$ cat config.mk
export PLATFORM = ihp-sg13g2
export DESIGN_NAME = toggle_acc_arbiter
export DESIGN_NICKNAME = d
export VERILOG_FILES = /design/src/rtl/toggle_acc_arbiter.sv
export SDC_FILE = /design/constraint.sdc
export NUM_CORES = 1
export LEC_CHECK = 0
export ABC_AREA = 1
export BUFFER_PORTS_ARGS = -buffer_cell sg13g2_buf_2
export CAP_MARGIN = 25
export CORE_AREA = 18 18 81 84
export DETAILED_ROUTE_END_ITERATION = 8
export DIE_AREA = 0 0 99 102
export GPL_ROUTABILITY_DRIVEN = 0
export PLACE_DENSITY_LB_ADDON = 0.1
export SLEW_MARGIN = 20
export SYNTH_ARGS = -nofsm -noshare
export SYNTH_HDL_FRONTEND = slang
export SYNTH_SLANG_ARGS = --single-unit
$ cat constraint.sdc
create_clock -name clk -period 2.2 [get_ports clk]
set_clock_uncertainty 0.15 [all_clocks]
set_input_delay 0.44 -clock clk [delete_from_list [all_inputs] [get_ports clk]]
set_output_delay 0.44 -clock clk [all_outputs]
set_load 0.03 [all_outputs]
$ cat src/rtl/toggle_acc_arbiter.sv
// toggle_acc_arbiter: round-robin scheduler that lends one XOR-feedback toggle
// accumulator to two serial bit-stream requesters, one FRAME_LEN-bit frame at a
// time, and reports each frame's parity and owner.
module toggle_acc_arbiter #(
  parameter int unsigned FRAME_LEN = 8
) (
  input  logic       clk,
  input  logic       reset,
  input  logic [1:0] req_valid,
  input  logic [1:0] req_bit,
  output logic [1:0] req_ready,
  output logic       acc,
  output logic       busy,
  output logic       done,
  output logic       parity,
  output logic       owner
);

  localparam int unsigned   CW   = (FRAME_LEN > 1) ? $clog2(FRAME_LEN) : 1;
  localparam logic [CW-1:0] LAST = CW'(FRAME_LEN - 1);

  typedef enum logic [1:0] {
    S_IDLE,
    S_STREAM,
    S_DONE
  } state_t;

  state_t        state;
  state_t        state_nxt;
  logic          grantee;
  logic          ptr;
  logic          pick;
  logic          accept;
  logic          last_bit;
  logic          cur_bit;
  logic [CW-1:0] cnt;

  // State register.
  always_ff @(posedge clk) begin
    if (reset) state <= S_IDLE;
    else       state <= state_nxt;
  end

  // Next state, grant choice and outputs decoded from state and grantee only.
  always_comb begin
    state_nxt = state;
    req_ready = 2'b00;
    busy      = 1'b0;
    done      = 1'b0;
    pick      = ptr;
    cur_bit   = req_bit[grantee];
    accept    = 1'b0;
    last_bit  = (cnt == LAST);

    if (req_valid == 2'b01)      pick = 1'b0;
    else if (req_valid == 2'b10) pick = 1'b1;

    case (state)
      S_IDLE: begin
        if (|req_valid) state_nxt = S_STREAM;
      end
      S_STREAM: begin
        busy      = 1'b1;
        req_ready = grantee ? 2'b10 : 2'b01;
        accept    = req_valid[grantee];
        if (accept && last_bit) state_nxt = S_DONE;
      end
      S_DONE: begin
        busy      = 1'b1;
        done      = 1'b1;
        state_nxt = S_IDLE;
      end
      default: state_nxt = S_IDLE;
    endcase
  end

  // Accumulator, bit counter, grantee/pointer and frame result registers.
  always_ff @(posedge clk) begin
    if (reset) begin
      acc     <= 1'b0;
      cnt     <= '0;
      grantee <= 1'b0;
      ptr     <= 1'b0;
      parity  <= 1'b0;
      owner   <= 1'b0;
    end else begin
      case (state)
        S_IDLE: begin
          if (|req_valid) begin
            grantee <= pick;
            acc     <= 1'b0;
            cnt     <= '0;
          end
        end
        S_STREAM: begin
          if (accept) begin
            acc <= acc ^ cur_bit;
            cnt <= last_bit ? '0 : cnt + 1'b1;
            if (last_bit) begin
              parity <= acc ^ cur_bit;
              owner  <= grantee;
            end
          end
        end
        S_DONE: begin
          ptr <= ~grantee;
        end
        default: ;
      endcase
    end
  end

endmodule

# Word level (Yosys, flattened, before mapping)
# Index checks and enable logic that the tools add are counted.
# word_totals
mem_bits_ro	0
reg_bits	10
n_memories	0
inputBits	6
out_inout_bits	7
latchBits	0
ramBits	0
# op_classes
shifts	0
magnitude_cmp	1
multipliers	0
n_eq_ne	8
bitwise_logic	2
add_sub_neg	1
n_div	0
n_mux	21
n_reduce_logical	9
# op_table
op	n
$mux 1	11
$mux 3	3
$mux 2	4
$ne 2x2->1 const B	3
$pmux 3 s2	1
$reduce_and 3->1	2
$eq 2x1->1 const B	2
$eq 2x2->1 const B	2
$pmux 2 s2	1
$reduce_and 2->1	2
$reduce_or 2->1	2
$add 3x1->3 const B	1
$eq 3x3->1 const B	1
$logic_not 2->1	1
$lt 1x2->1 const B	1
$pmux 1 s2	1
$reduce_bool 2->1	1
$logic_and 1x1->1	1
$not 1->1	1
$xor 1x1->1	1

# Depth between registers and ports, before layout
# Gate-level depths: netlist of run 1.
# depth
depth_word	5
depth_mapped	7

# Worst setup path before layout of run 1
# Ideal clock, no wire load.
# synth_timing
path_kind	flip-flop to output port
from	reg state[1]
to	out busy
path_stages_with_launch	4
arrival_time_ns	0.701
setup_slack_ns	0.909
n_path_buf	0
t_required_ns	1.610
cell_sequence	dfrbpq_1 > inv_4 > nor2_1 > nand2b_1
# synth_between
elab_chain_len	3
word_cells_on_any_way	4
cone_classes	eq/ne (2); mux (1); reduce/logical (1)
# synth_rtl
item	line	source
start, declared	28	state_t state;
start signal, assigned	41	else state <= state_nxt;
$eq 2x1->1 / $eq 2x2->1 (equally long branches)	58	case (state)
$reduce_or 2->1 (no line) (*)	n/a	
$mux 1 (*)	58	
end, declared	13	output logic busy,
# Every way passes the cells marked *; elsewhere a longest branch is shown, timed or not.

# Worst setup path in the final report of run 1
# Same ends and word-level chain as after synthesis.

==> results of run 1 <==
-- worst reg2reg max path, stage by stage, from the launching register on --
cell and delay [ns]:
dfrbpq_1 0.27, inv_2 0.07, nand2_1 0.05, nand2_2 0.07
nand2_1 0.10, nand2_1 0.10, nand2_1 0.05, and2_1 0.08
-- cell usage in the layout (no fill, tap or decap), drive strengths merged --
cell type,netlist,routed
nand2,21,21
buf,0,15
nor2,12,12
dfrbpq,10,10
tiehi,1,10
nand3,8,8
a21oi,8,8
inv,7,7
nand2b,3,3
o21ai,2,2
nor2b,2,2
nor3,1,1
and2,1,1
a21o,1,1
-- cells by family (layout without fill, tap and decap cells) --
kind of cell	after synthesis	count (layout)
simple gates	48	48
compound gates	11	11
flops	10	10
buf+inv	7	22
other cells	1	10
-- metal layers --
layer	up-vias	track usage (%)	wire length (um)
Metal5	-	0	0
Metal4	0	0	39
Metal3	5	4.35	790
Metal2	206	7.01	961
Metal1	293	-	-
-- per-stage QoR --
step	power [mW]	instance area, um^2	util [%]	worst slack, ns
2_1_floorplan	0.289	1110	-	0.909
3_3_place_gp	0.304	1220	30.3	0.918
3_5_place_dp	0.304	1220	30.3	0.896
4_1_cts	0.368	1240	31.0	0.820
5_1_grt	0.380	1240	31.0	0.764
6_report	0.363	1240	31.0	0.844
-- final timing paths --
path,from,end,slack (ns),cells past startpoint
worst min register to register,owner$_SDFFE_PP0P_,owner$_SDFFE_PP0P_,0.15,2
worst min-delay path,owner$_SDFFE_PP0P_,owner$_SDFFE_PP0P_,0.15,2
worst max register to register,grantee$_SDFFE_PP0P_,cnt[0]$_SDFFE_PP0P_,1.15,7
worst max-delay path,state[1]$_SDFFE_PP0P_,busy,0.84,4
-- layout make-up --
| cell class | count | area (um^2) |
|---|---|---|
| Inverter | 7 | 50.8 |
| Sequential cell | 10 | 490 |
| Tie cell | 10 | 72.6 |
| Clock buffer | 3 | 27.2 |
| Fill cell | 286 | 2770 |
| Timing Repair Buffer | 12 | 109 |
| Multi-Input combinational cell | 59 | 494 |
-- power groups by stage --
stage               Clock [mW]  Combinational (mW)  Sequential, mW
detailed placement           0              0.0434           0.260
CTS                     0.0690              0.0435           0.256
finish                  0.0645              0.0429           0.256
global placement             0              0.0433           0.261
floorplan                    0              0.0277           0.261
global route            0.0748              0.0494           0.256
-- sequential cells by signal, indices dropped and copies added, names as in the netlist --
register,cells
parity,1
owner,1
cnt,3
state,2
ptr,1
acc,1
grantee,1
==> results.txt, run 1 <==
The required time reported for the critical path endpoint was 1.61 ns; the slew of the pin with the lowest slew margin was 0.259 ns. For the worst-skew pair, the clock arrives at the later sink with an insertion delay of 0.16 ns. The most used flip-flop cell after synthesis is dfrbpq_1. Of all nets on the critical path, the largest fanout is 4. Based on the critical path, the design can be clocked at up to 737 MHz.

The net count of the finished layout is 109. The total count of max-transition violations in the final report is 0, and the post-synthesis sequential area ratio is 47.0%. After synthesis, the largest family of logic cells by area is simple AND/OR/NAND/NOR gates. From synthesis to final layout, the design area changed by 19.3%. The critical path goes through inv_4 > nor2_1 > nand2b_1 > buf_2.

In the routed layout, each cell is associated on average with a via count of 4.99. The tools report the count of final hold-check violations as 0. TritonCTS built the clock tree.

The count of H-tree levels built during CTS was 1. The worst setup path is of the register to output port kind. The die height works out to 102 um. The tool flagged a number of max-cap violations equal to 0. Of the available clock period, the critical path in the final layout requires 61.7%. The number of primary I/O pins is 13. For this run, design rule violations remaining after detail routing come to 0. Counting instances in the post-synthesis netlist gives the leading cell types as 19 x nand2_1, 11 x nor2_1, 10 x dfrbpq_1.

For the count of TritonRoute iterations in the first routing pass, the log shows 4. The run finished with clean final reports. Synthesized area per cell: 13.5 um^2. For the total number of placement rows, the log shows 17.

Cells with a size suffix above 1 make up 21.8% of the layout. The initial antenna violation count was 0; the largest net degree at the start of global routing was 8. The data arrival time of the worst path was 0.77 ns; the number of nets with antenna violations after detailed routing was 0. The logs give 26.0% for the initial core utilization and 175 nW for the leakage power summed over all cells.

The power density over the cells is 292 mW/mm^2. Of the post-synthesis cell area, the part taken by muxes is 0%. The netlist uses 18 different library cells.

In this run, the number of DRC markers left after iteration 0 of detailed routing was 31. The final instance count without filler cells is 101. The wire length of the first global-routing pass is 2960 um. CTS root buffer: buf_2. The slowest cell on the critical path is dfrbpq_1. The via count of the first global-routing pass was 528; the maximum vdd ir drop was 0.869 mV. Per report_power, the clock group accounts for 17.7% of the total. For the cell-internal power, the log shows 0.294 mW. The logs give 77 for the gate count of the mapped netlist and 0.0101 mm^2 for the die area. The worst min-delay path class is register to register.

The max-fanout violation count is 0, and the half-perimeter wire length after detailed placement is 1470 um. The width of the die came out at 99 um. Setup repair after global routing left no endpoint under its margin. After detailed placement, the design holds a cell count of 98. The worst setup path is captured at an output port.

The total global routing overflow is 0, and the minimum clock period after layout is 1.36 ns. The run gives 1 as the count of warnings emitted by yosys. The relative max-transition margin is 89.7%, and the fraction of post-synthesis cell area in the top cell type by area is 47.0%. Synthesis inferred 10 register bits.

Of the total synthesized cell area, the portion taken by AND, OR, NAND and NOR gates is 37.5%. The area share of xor/xnor cells in the synthesized design came out at 0%. Category of the worst setup path launch point: a register.

The logs give 0 for the buffers inserted during post-CTS setup optimization and 0 for the well-tap cell count. The switching share of power works out to 19.1%. Overall routing resource usage: 2.77%. The most numerous cell in the Yosys netlist is nand2_1. The worst stage delay on the critical path came out at 0.23 ns. The final route contains 504 vias.

The switching component of the power is 0.0692 mW. Yosys attributes the largest share of cell area to dfrbpq_1 47%, nand2_1 13%, nor2_1 7.7%. Setup violations remaining at the end of the flow were counted as 0. Broken down by cell family, the worst path's largest delay share belongs to flip-flops. Fraction of the mapped netlist area in compound gates: 9.93%. The clock tree buffer depth was 2; the worst slack on hold paths was 0.153 ns. The tools report the core area as 0.00401 mm^2. The wire length after detailed routing was 1790 um. Post-cts resize count: 0. The tools report the part of the power in combinational logic as 11.8%. Clock-pin slew was measured on the worst setup and hold paths at 0.06 ns. The wire length per cell was 17.7 um; the count of hold buffers inserted by post-cts repair was 0. After synthesis the cells add up to 0.00104 mm^2. Buffers inserted during clock tree synthesis total 3. Clock tree synthesis found a total of 10 sinks. During placement, the flow inserted port buffers numbering 12. The critical path contains buffers and inverters numbering 2 combined.

The repair_antennas step left the layout with diodes totalling 0. Per report_power, the sequential group accounts for 70.5% of the total. Total negative slack: 0 ns. The library cell with the largest summed area after synthesis is dfrbpq_1.
Power figures use the tool's default switching activity.
==> run 2: changes to the inputs <==
clock period = 1.2 ns   (was 2.2 ns; I/O delays follow)
==> results.txt, run 2 (synthesis gave the netlist of run 1 again) <==
The run finished with clean final reports. The worst hold path begins at reset. The timing-limited maximum frequency is 901 MHz. The total count of max-transition violations in the final report came out at 0 (unchanged). The critical register-to-register path startpoint was grantee$_SDFFE_PP0P_.

The number of cells in the design after placement came out at 100 (+2.0%). For the data arrival time of the worst path, the log shows 0.72 ns (-0.05 ns). The worst stage delay on the critical path came out at 0.21 ns (-0.02 ns).

The tools report the fraction of the core area covered by cells at the end of the flow as 31.5% (+0.50 points). The number of port buffers was 12 (unchanged); the count of final hold-check violations was 0 (unchanged). On the critical path the largest part of the delay comes from flip-flops. The worst min-delay path class is primary input to register.

The initial core utilization was 26.0% (unchanged). Max-fanout violation count: 0 (unchanged). The clock tree buffer depth was 2 (unchanged). TritonCTS built the clock tree.

The wire length per cell came out at 18.0 um (+1.6%). The register with the most flip-flops in the final layout is cnt. The highest metal layer used by the detailed router was Metal4. The tools report the number of buffers created by CTS as 3 (unchanged). Critical path launch point: state[1]$_SDFFE_PP0P_.

End of the worst register-to-register path: cnt[0]$_SDFFE_PP0P_. Number of violations of the max-capacitance limit: 0 (unchanged). The via count of the first global-routing pass was 522 (-1.1%); the area growth from synthesis to final layout was 21.3%.

The tools report the number of DRC violations after detailed routing as 0 (unchanged). The category of the worst setup path launch point is a register. Setup repair after global routing left no endpoint under its margin. The power density over the cells is 534 mW/mm^2 (+83%). The number of vias per cell was 4.87 (-2.3%). Total negative slack: 0 ns (unchanged). The depth of the worst register-to-register path is 7 (unchanged), and the leakage power summed over all cells is 172 nW (-1.3%). The die height came out at 102 um (unchanged).

The flip-flop count of the largest register, all copies and words added is 3 (unchanged). The tools report the net count of the finished layout as 111 (+1.8%). The largest driver fanout on the critical path was 4 (unchanged); the die area was 0.0101 mm^2 (unchanged).

The largest registers in the layout are cnt: 3 flops, state: 2 flops. The tools report the wire length after detailed routing as 1860 um (+3.6%). The clock-pin slew reported for the worst setup and hold paths after clock tree synthesis was 0.06 ns (about the same); the final instance count without filler cells was 103 (+2.0%). The run gives 502 (-0.40%) as the total via count after detailed routing. The tree is rooted in a buf_2. The critical path goes through inv_4 > nor2_2 > nand2b_1 > buf_2.

The run gives 0.15 ns (-1.00 ns) as the setup slack of the most critical reg-to-reg path. Count of TritonRoute iterations in the first routing pass: 4 (unchanged). The critical path is of the register to output port type.

The total setup violations reported at the end of the flow is 0 (unchanged). The run gives 0.16 ns (about the same) as the clock insertion delay at the later pin of the skew report. The slowest cell on the critical path is dfrbpq_2. The wire length of the first global-routing pass came out at 3080 um (+4.1%).

The maximum vdd ir drop is 1.94 mV (+120%). The library cell used most frequently in the layout, excluding fill and tap cells, is nand2_1. The initial antenna violation count came out at 0 (unchanged). Overall power consumption: 0.675 mW (+86%).

The total global routing overflow was 0 (unchanged); the depth of the critical timing path with buffers and inverters included was 4 (unchanged). The tools report the worst min-delay path endpoint as cnt[2]$_SDFFE_PP0P_. The Metal3 wire length came out at 798 um (+1.0%). The relative max-transition margin is 92.0% (+2.4 points), and the half-perimeter wire length after detailed placement is 1520 um (+3.4%). The tools report the overall routing resource usage as 2.95% (+0.18 points).

The total number of placement rows is 17 (unchanged). Iteration-0 DRC count of the detailed router: 81 (+160%). The slew of the pin with the lowest slew margin was 0.200 ns (-0.0593 ns).

The width of the die works out to 99 um (unchanged). The run gives 0 (unchanged) as the antenna cell count. STA classifies the critical path endpoint as an output port. Count of H-tree levels built during CTS: 1 (unchanged).

The cell count of the worst hold path came out at 2 (unchanged). Required time reported for the critical path endpoint: 0.81 ns (-0.80 ns). The share of cells above drive strength 1 works out to 23.3% (+1.5 points). The top cell types in the final layout, fill and taps aside, are 19 x nand2_1, 15 x buf_2, 10 x nor2_1, 10 x tiehi, 9 x dfrbpq_1. The buffers plus inverters on the worst setup path is 2 (unchanged), and the CTS sink count is 10 (unchanged). The smallest clock period supported by the final layout is computed as 1.11 ns. The run gives 46 um (+18%) as the routed length on Metal4. The number of nets with antenna violations after detailed routing is 0 (unchanged), and the post-route fraction of the period consumed by the critical path is 92.5%.

Core area: 0.00401 mm^2 (unchanged). The tools report the total routed wire length on the Metal2 layer as 1010 um (+5.3%). The largest net degree at the start of global routing is 8 (unchanged).

The well-tap cell count was 0 (unchanged); the number of primary I/O pins was 13 (unchanged).
run 2: cell types whose count changed in the layout (fill, tap and decap cells not counted), sizes merged:
cell	previous run	this run
buf	15	17
run 2: worst reg2reg max path: stages (launching register included):
cell and delay (ns):
dfrbpq_1 0.27, inv_2 0.07, nand2_1 0.05, nand2_2 0.07
nand2_1 0.10, nand2_1 0.10, nand2_1 0.05, and2_1 0.08
run 2: layout make-up:
type	count	area (um^2)
inverters	7	50.8
repair buffers	14	123
fillers	289	2750
clock buffers	3	27.2
flip-flops and latches	10	492
tie cells	10	72.6
multi-input cells	59	497
run 2: layer usage:
layer / track usage (%) / vias up
Metal5: 0 / -
Metal4: 0 / 0
Metal3: 4.61 / 4
Metal2: 7.48 / 202
Metal1: - / 296
run 2: how the worst max path moves through the flow:
stage                          end  slack, ns
2_1_floorplan                 busy       0.11
3_3_place_gp      acc$_SDFFE_PP0P_        0.1
3_5_place_dp   cnt[1]$_SDFFE_PP0P_       0.12
4_1_cts               req_ready[0]       0.06
5_1_grt        parity$_SDFFE_PP0P_      0.006
6_report                      busy       0.09
run 2: power breakdown:
group          switching [mW]  internal [mW]
logic                  0.0530         0.0287
registers             0.00768          0.461
clock network          0.0737         0.0499
run 2: what timing repair did:
item / CTS / global route
pin swaps: 0 / 1
gates resized for setup: 1 / 1
cloned: 0 / 0
setup endpoints to repair: 2 / 2
hold buffers: 0 / 0
setup buffers: 0 / 1
run 2: through the flow:
step / worst slack (ns) / hold WS (ns) / area, um^2
after floorplan: 0.109 / 0.143 / 1110
after global placement: 0.0984 / 0.152 / 1230
after detailed placement: 0.115 / 0.141 / 1230
after CTS: 0.0608 / 0.100 / 1250
after global routing: 0.00586 / 0.0962 / 1260
final: 0.0902 / 0.101 / 1260
==> run 3: changes to the inputs <==
PLACE_DENSITY = 0.58   (was default)
PLACE_DENSITY_LB_ADDON = default   (was 0.1)
==> results.txt, run 3 (synthesis gave the netlist of run 1 again) <==
The switching component of the power came out at 0.134 mW (-0.57%). The tools report the kind of end point of the critical path as an output port. The clock tree buffer depth is 2 (unchanged), and the slew of the pin with the lowest slew margin is 0.257 ns (+0.0575 ns). The number of port buffers was 12 (unchanged).

The tools report the end of the worst register-to-register path as cnt[1]$_SDFFE_PP0P_. For the portion of total power attributed to sequential cells, the log shows 69.5% (about the same). The depth of the worst register-to-register path is 6 (-1). The tools report the maximum vdd ir drop as 2.10 mV (+8.2%). Setup repair after global routing left no endpoint under its margin. The tools report the overall power consumption as 0.674 mW (-0.12%). The post-route fraction of the period consumed by the critical path is 93.2% (+0.72 points), and the cell count of the worst hold path is 2 (unchanged). The run gives 0 (unchanged) as the total count of max-transition violations in the final report. The startpoint of the worst hold path was reset. The clock-pin slew reported for the worst setup and hold paths after clock tree synthesis was 0.06 ns (about the same).

Number of vias per cell: 5.09 (+4.4%). Total setup violations reported at the end of the flow: 0 (unchanged). The category of the worst setup path launch point is a register. The flip-flop count of the largest register, all copies and words added came out at 3 (unchanged).

The largest registers in the layout are cnt: 3 flops, state: 2 flops. The power density over the cells was 534 mW/mm^2 (about the same); the via count of the first global-routing pass was 533 (+2.1%). The run gives 3050 um (-1.2%) as the wire length of the first global-routing pass. For the max-fanout violation count, the log shows 0 (unchanged).

The wire length per cell was 18.1 um (+0.27%); the total negative slack was 0 ns (unchanged). Number of primary I/O pins: 13 (unchanged). The startpoint identified for the worst register-to-register timing path is state[0]$_SDFFE_PP0P_. The clock insertion delay at the later pin of the skew report is 0.16 ns (about the same), and the leakage power summed over all cells is 175 nW (+1.3%). The total via count after detailed routing came out at 524 (+4.4%).

The tools report the wire length after detailed routing as 1860 um (+0.27%). The number of nets with antenna violations after detailed routing was 0 (unchanged). The worst stage delay on the critical path was 0.22 ns (about the same); the timing-limited maximum frequency was 894 MHz (-0.78%).

The overall routing resource usage was 2.87% (-0.083 points); the CTS sink count was 10 (unchanged). The setup path with the least slack is of type register to output port. The width of the die is 99 um (unchanged). The flow ran to the end, and the final reports show no timing, DRC or antenna violations. The total number of placement rows came out at 17 (unchanged). The cell-internal power came out at 0.540 mW (about the same).

The initial core utilization came out at 26.0% (unchanged). The tools report the initial antenna violation count as 0 (unchanged). Register bank with the most flops: cnt. The total global routing overflow is 0 (unchanged), and the iteration-0 DRC count of the detailed router is 42 (-48%).

In this run the clock root is driven by a buf_2. The minimum clock period after layout came out at 1.12 ns (+0.00870 ns). The net count of the finished layout is 111 (unchanged), and the antenna cell count is 0 (unchanged). The relative max-transition margin is 89.7% (-2.3 points), and the count of final hold-check violations is 0 (unchanged). For the die area, the log shows 0.0101 mm^2 (unchanged).

Area growth from synthesis to final layout: 21.1%. The tools report the count of H-tree levels built during CTS as 1 (unchanged). The critical path goes through nand2_2 > nor2_1 > buf_2. The switching share of power works out to 19.8% (-0.089 points). The tools report the number of buffers created by CTS as 3 (unchanged).

The count of hold buffers inserted by post-cts repair was 0 (unchanged). The setup slack of the most critical reg-to-reg path is 0.15 ns (about the same). The logs give 4 (unchanged) for the count of TritonRoute iterations in the first routing pass and 12.3% (+0.2 points) for the part of the power in combinational logic.

The share of cells above drive strength 1 was 22.3% (-0.97 points). The tools report the data arrival time of the worst path as 0.73 ns (about the same). The post-cts resize count is 0 (-1). The worst min-delay path class is primary input to register.

The largest driver fanout on the critical path came out at 6 (+2). Core area: 0.00401 mm^2 (unchanged). TritonCTS built the clock tree. The library cells used most frequently in the layout, excluding fill and tap cells, are 19 x nand2_1, 15 x buf_2, 10 x nor2_1, 10 x dfrbpq_1, 10 x tiehi.

Well-tap cell count: 0 (unchanged). The die height is 102 um (unchanged), and the largest net degree at the start of global routing is 8 (unchanged). The slowest cell on the critical path was dfrbpq_1.

The number of violations of the max-capacitance limit is 0 (unchanged). The tools report the required time reported for the critical path endpoint as 0.81 ns (about the same). For hold timing, the worst endpoint is cnt[2]$_SDFFE_PP0P_.

Half-perimeter wire length after detailed placement: 1520 um (-0.15%). The library cell used most frequently in the layout, excluding fill and tap cells, is nand2_1. Buffers inserted during post-CTS setup optimization: 0 (unchanged).

The clock network fraction of total power came out at 18.2% (about the same). The number of DRC violations after detailed routing was 0 (unchanged).
[run 3: worst max-delay path, delay by kind of cell (launching register included)]
kind | cells | cell delay, ns
DFF | 1 | 0.22
and+or+nand+nor | 2 | 0.21
buffers and inverters | 1 | 0.13
[run 3: worst max path at each step]
| stage | slack (ns) | cells after the start | startpoint | endpoint |
|---|---|---|---|---|
| after floorplan | 0.11 | 3 | state[1]$_SDFFE_PP0P_ | busy |
| after global placement | 0.11 | 5 | req_valid[1] | cnt[0]$_SDFFE_PP0P_ |
| after detailed placement | 0.09 | 5 | req_valid[1] | cnt[0]$_SDFFE_PP0P_ |
| after CTS | 0.02 | 4 | state[1]$_SDFFE_PP0P_ | busy |
| after global routing | 0.02 | 7 | grantee$_SDFFE_PP0P_ | cnt[0]$_SDFFE_PP0P_ |
| final | 0.08 | 3 | state[0]$_SDFFE_PP0P_ | req_ready[1] |
[run 3: stage by stage]
stage                     setup WS, ns  area, um^2  std cells  hold WS (ns)  utilization (%)
after floorplan                  0.109        1110         86         0.143                -
final                           0.0815        1260        103        0.0956             31.4
after CTS                       0.0151        1260        103        0.0989             31.4
after global routing            0.0199        1260        103        0.0967             31.4
after detailed placement        0.0904        1230        100         0.150             30.7
after global placement           0.107        1230        100         0.149             30.7
[run 3: layer usage]
metal	global-route usage, %	vias to the layer above	share of wire, %	routed length, um
Metal5	0	-	0	0
Metal4	0.0940	0	2.4	44
Metal3	4.65	10	44	811
Metal2	6.96	219	54	1000
Metal1	-	295	-	-
[run 3: power groups by stage]
stage | Sequential [mW] | Combinational [mW] | Clock [mW]
after floorplan | 0.478 | 0.0507 | 0
final | 0.469 | 0.0826 | 0.123
after CTS | 0.468 | 0.0831 | 0.128
after global placement | 0.476 | 0.0819 | 0
after global routing | 0.468 | 0.0943 | 0.141
after detailed placement | 0.476 | 0.0828 | 0
[run 3: final cells by class]
class | instances | area [um^2]
fillers | 278 | 2750
multi-input cells | 59 | 497
inverters | 7 | 50.8
flip-flops and latches | 10 | 490
tie cells | 10 | 72.6
clock buffers | 3 | 27.2
repair buffers | 14 | 123
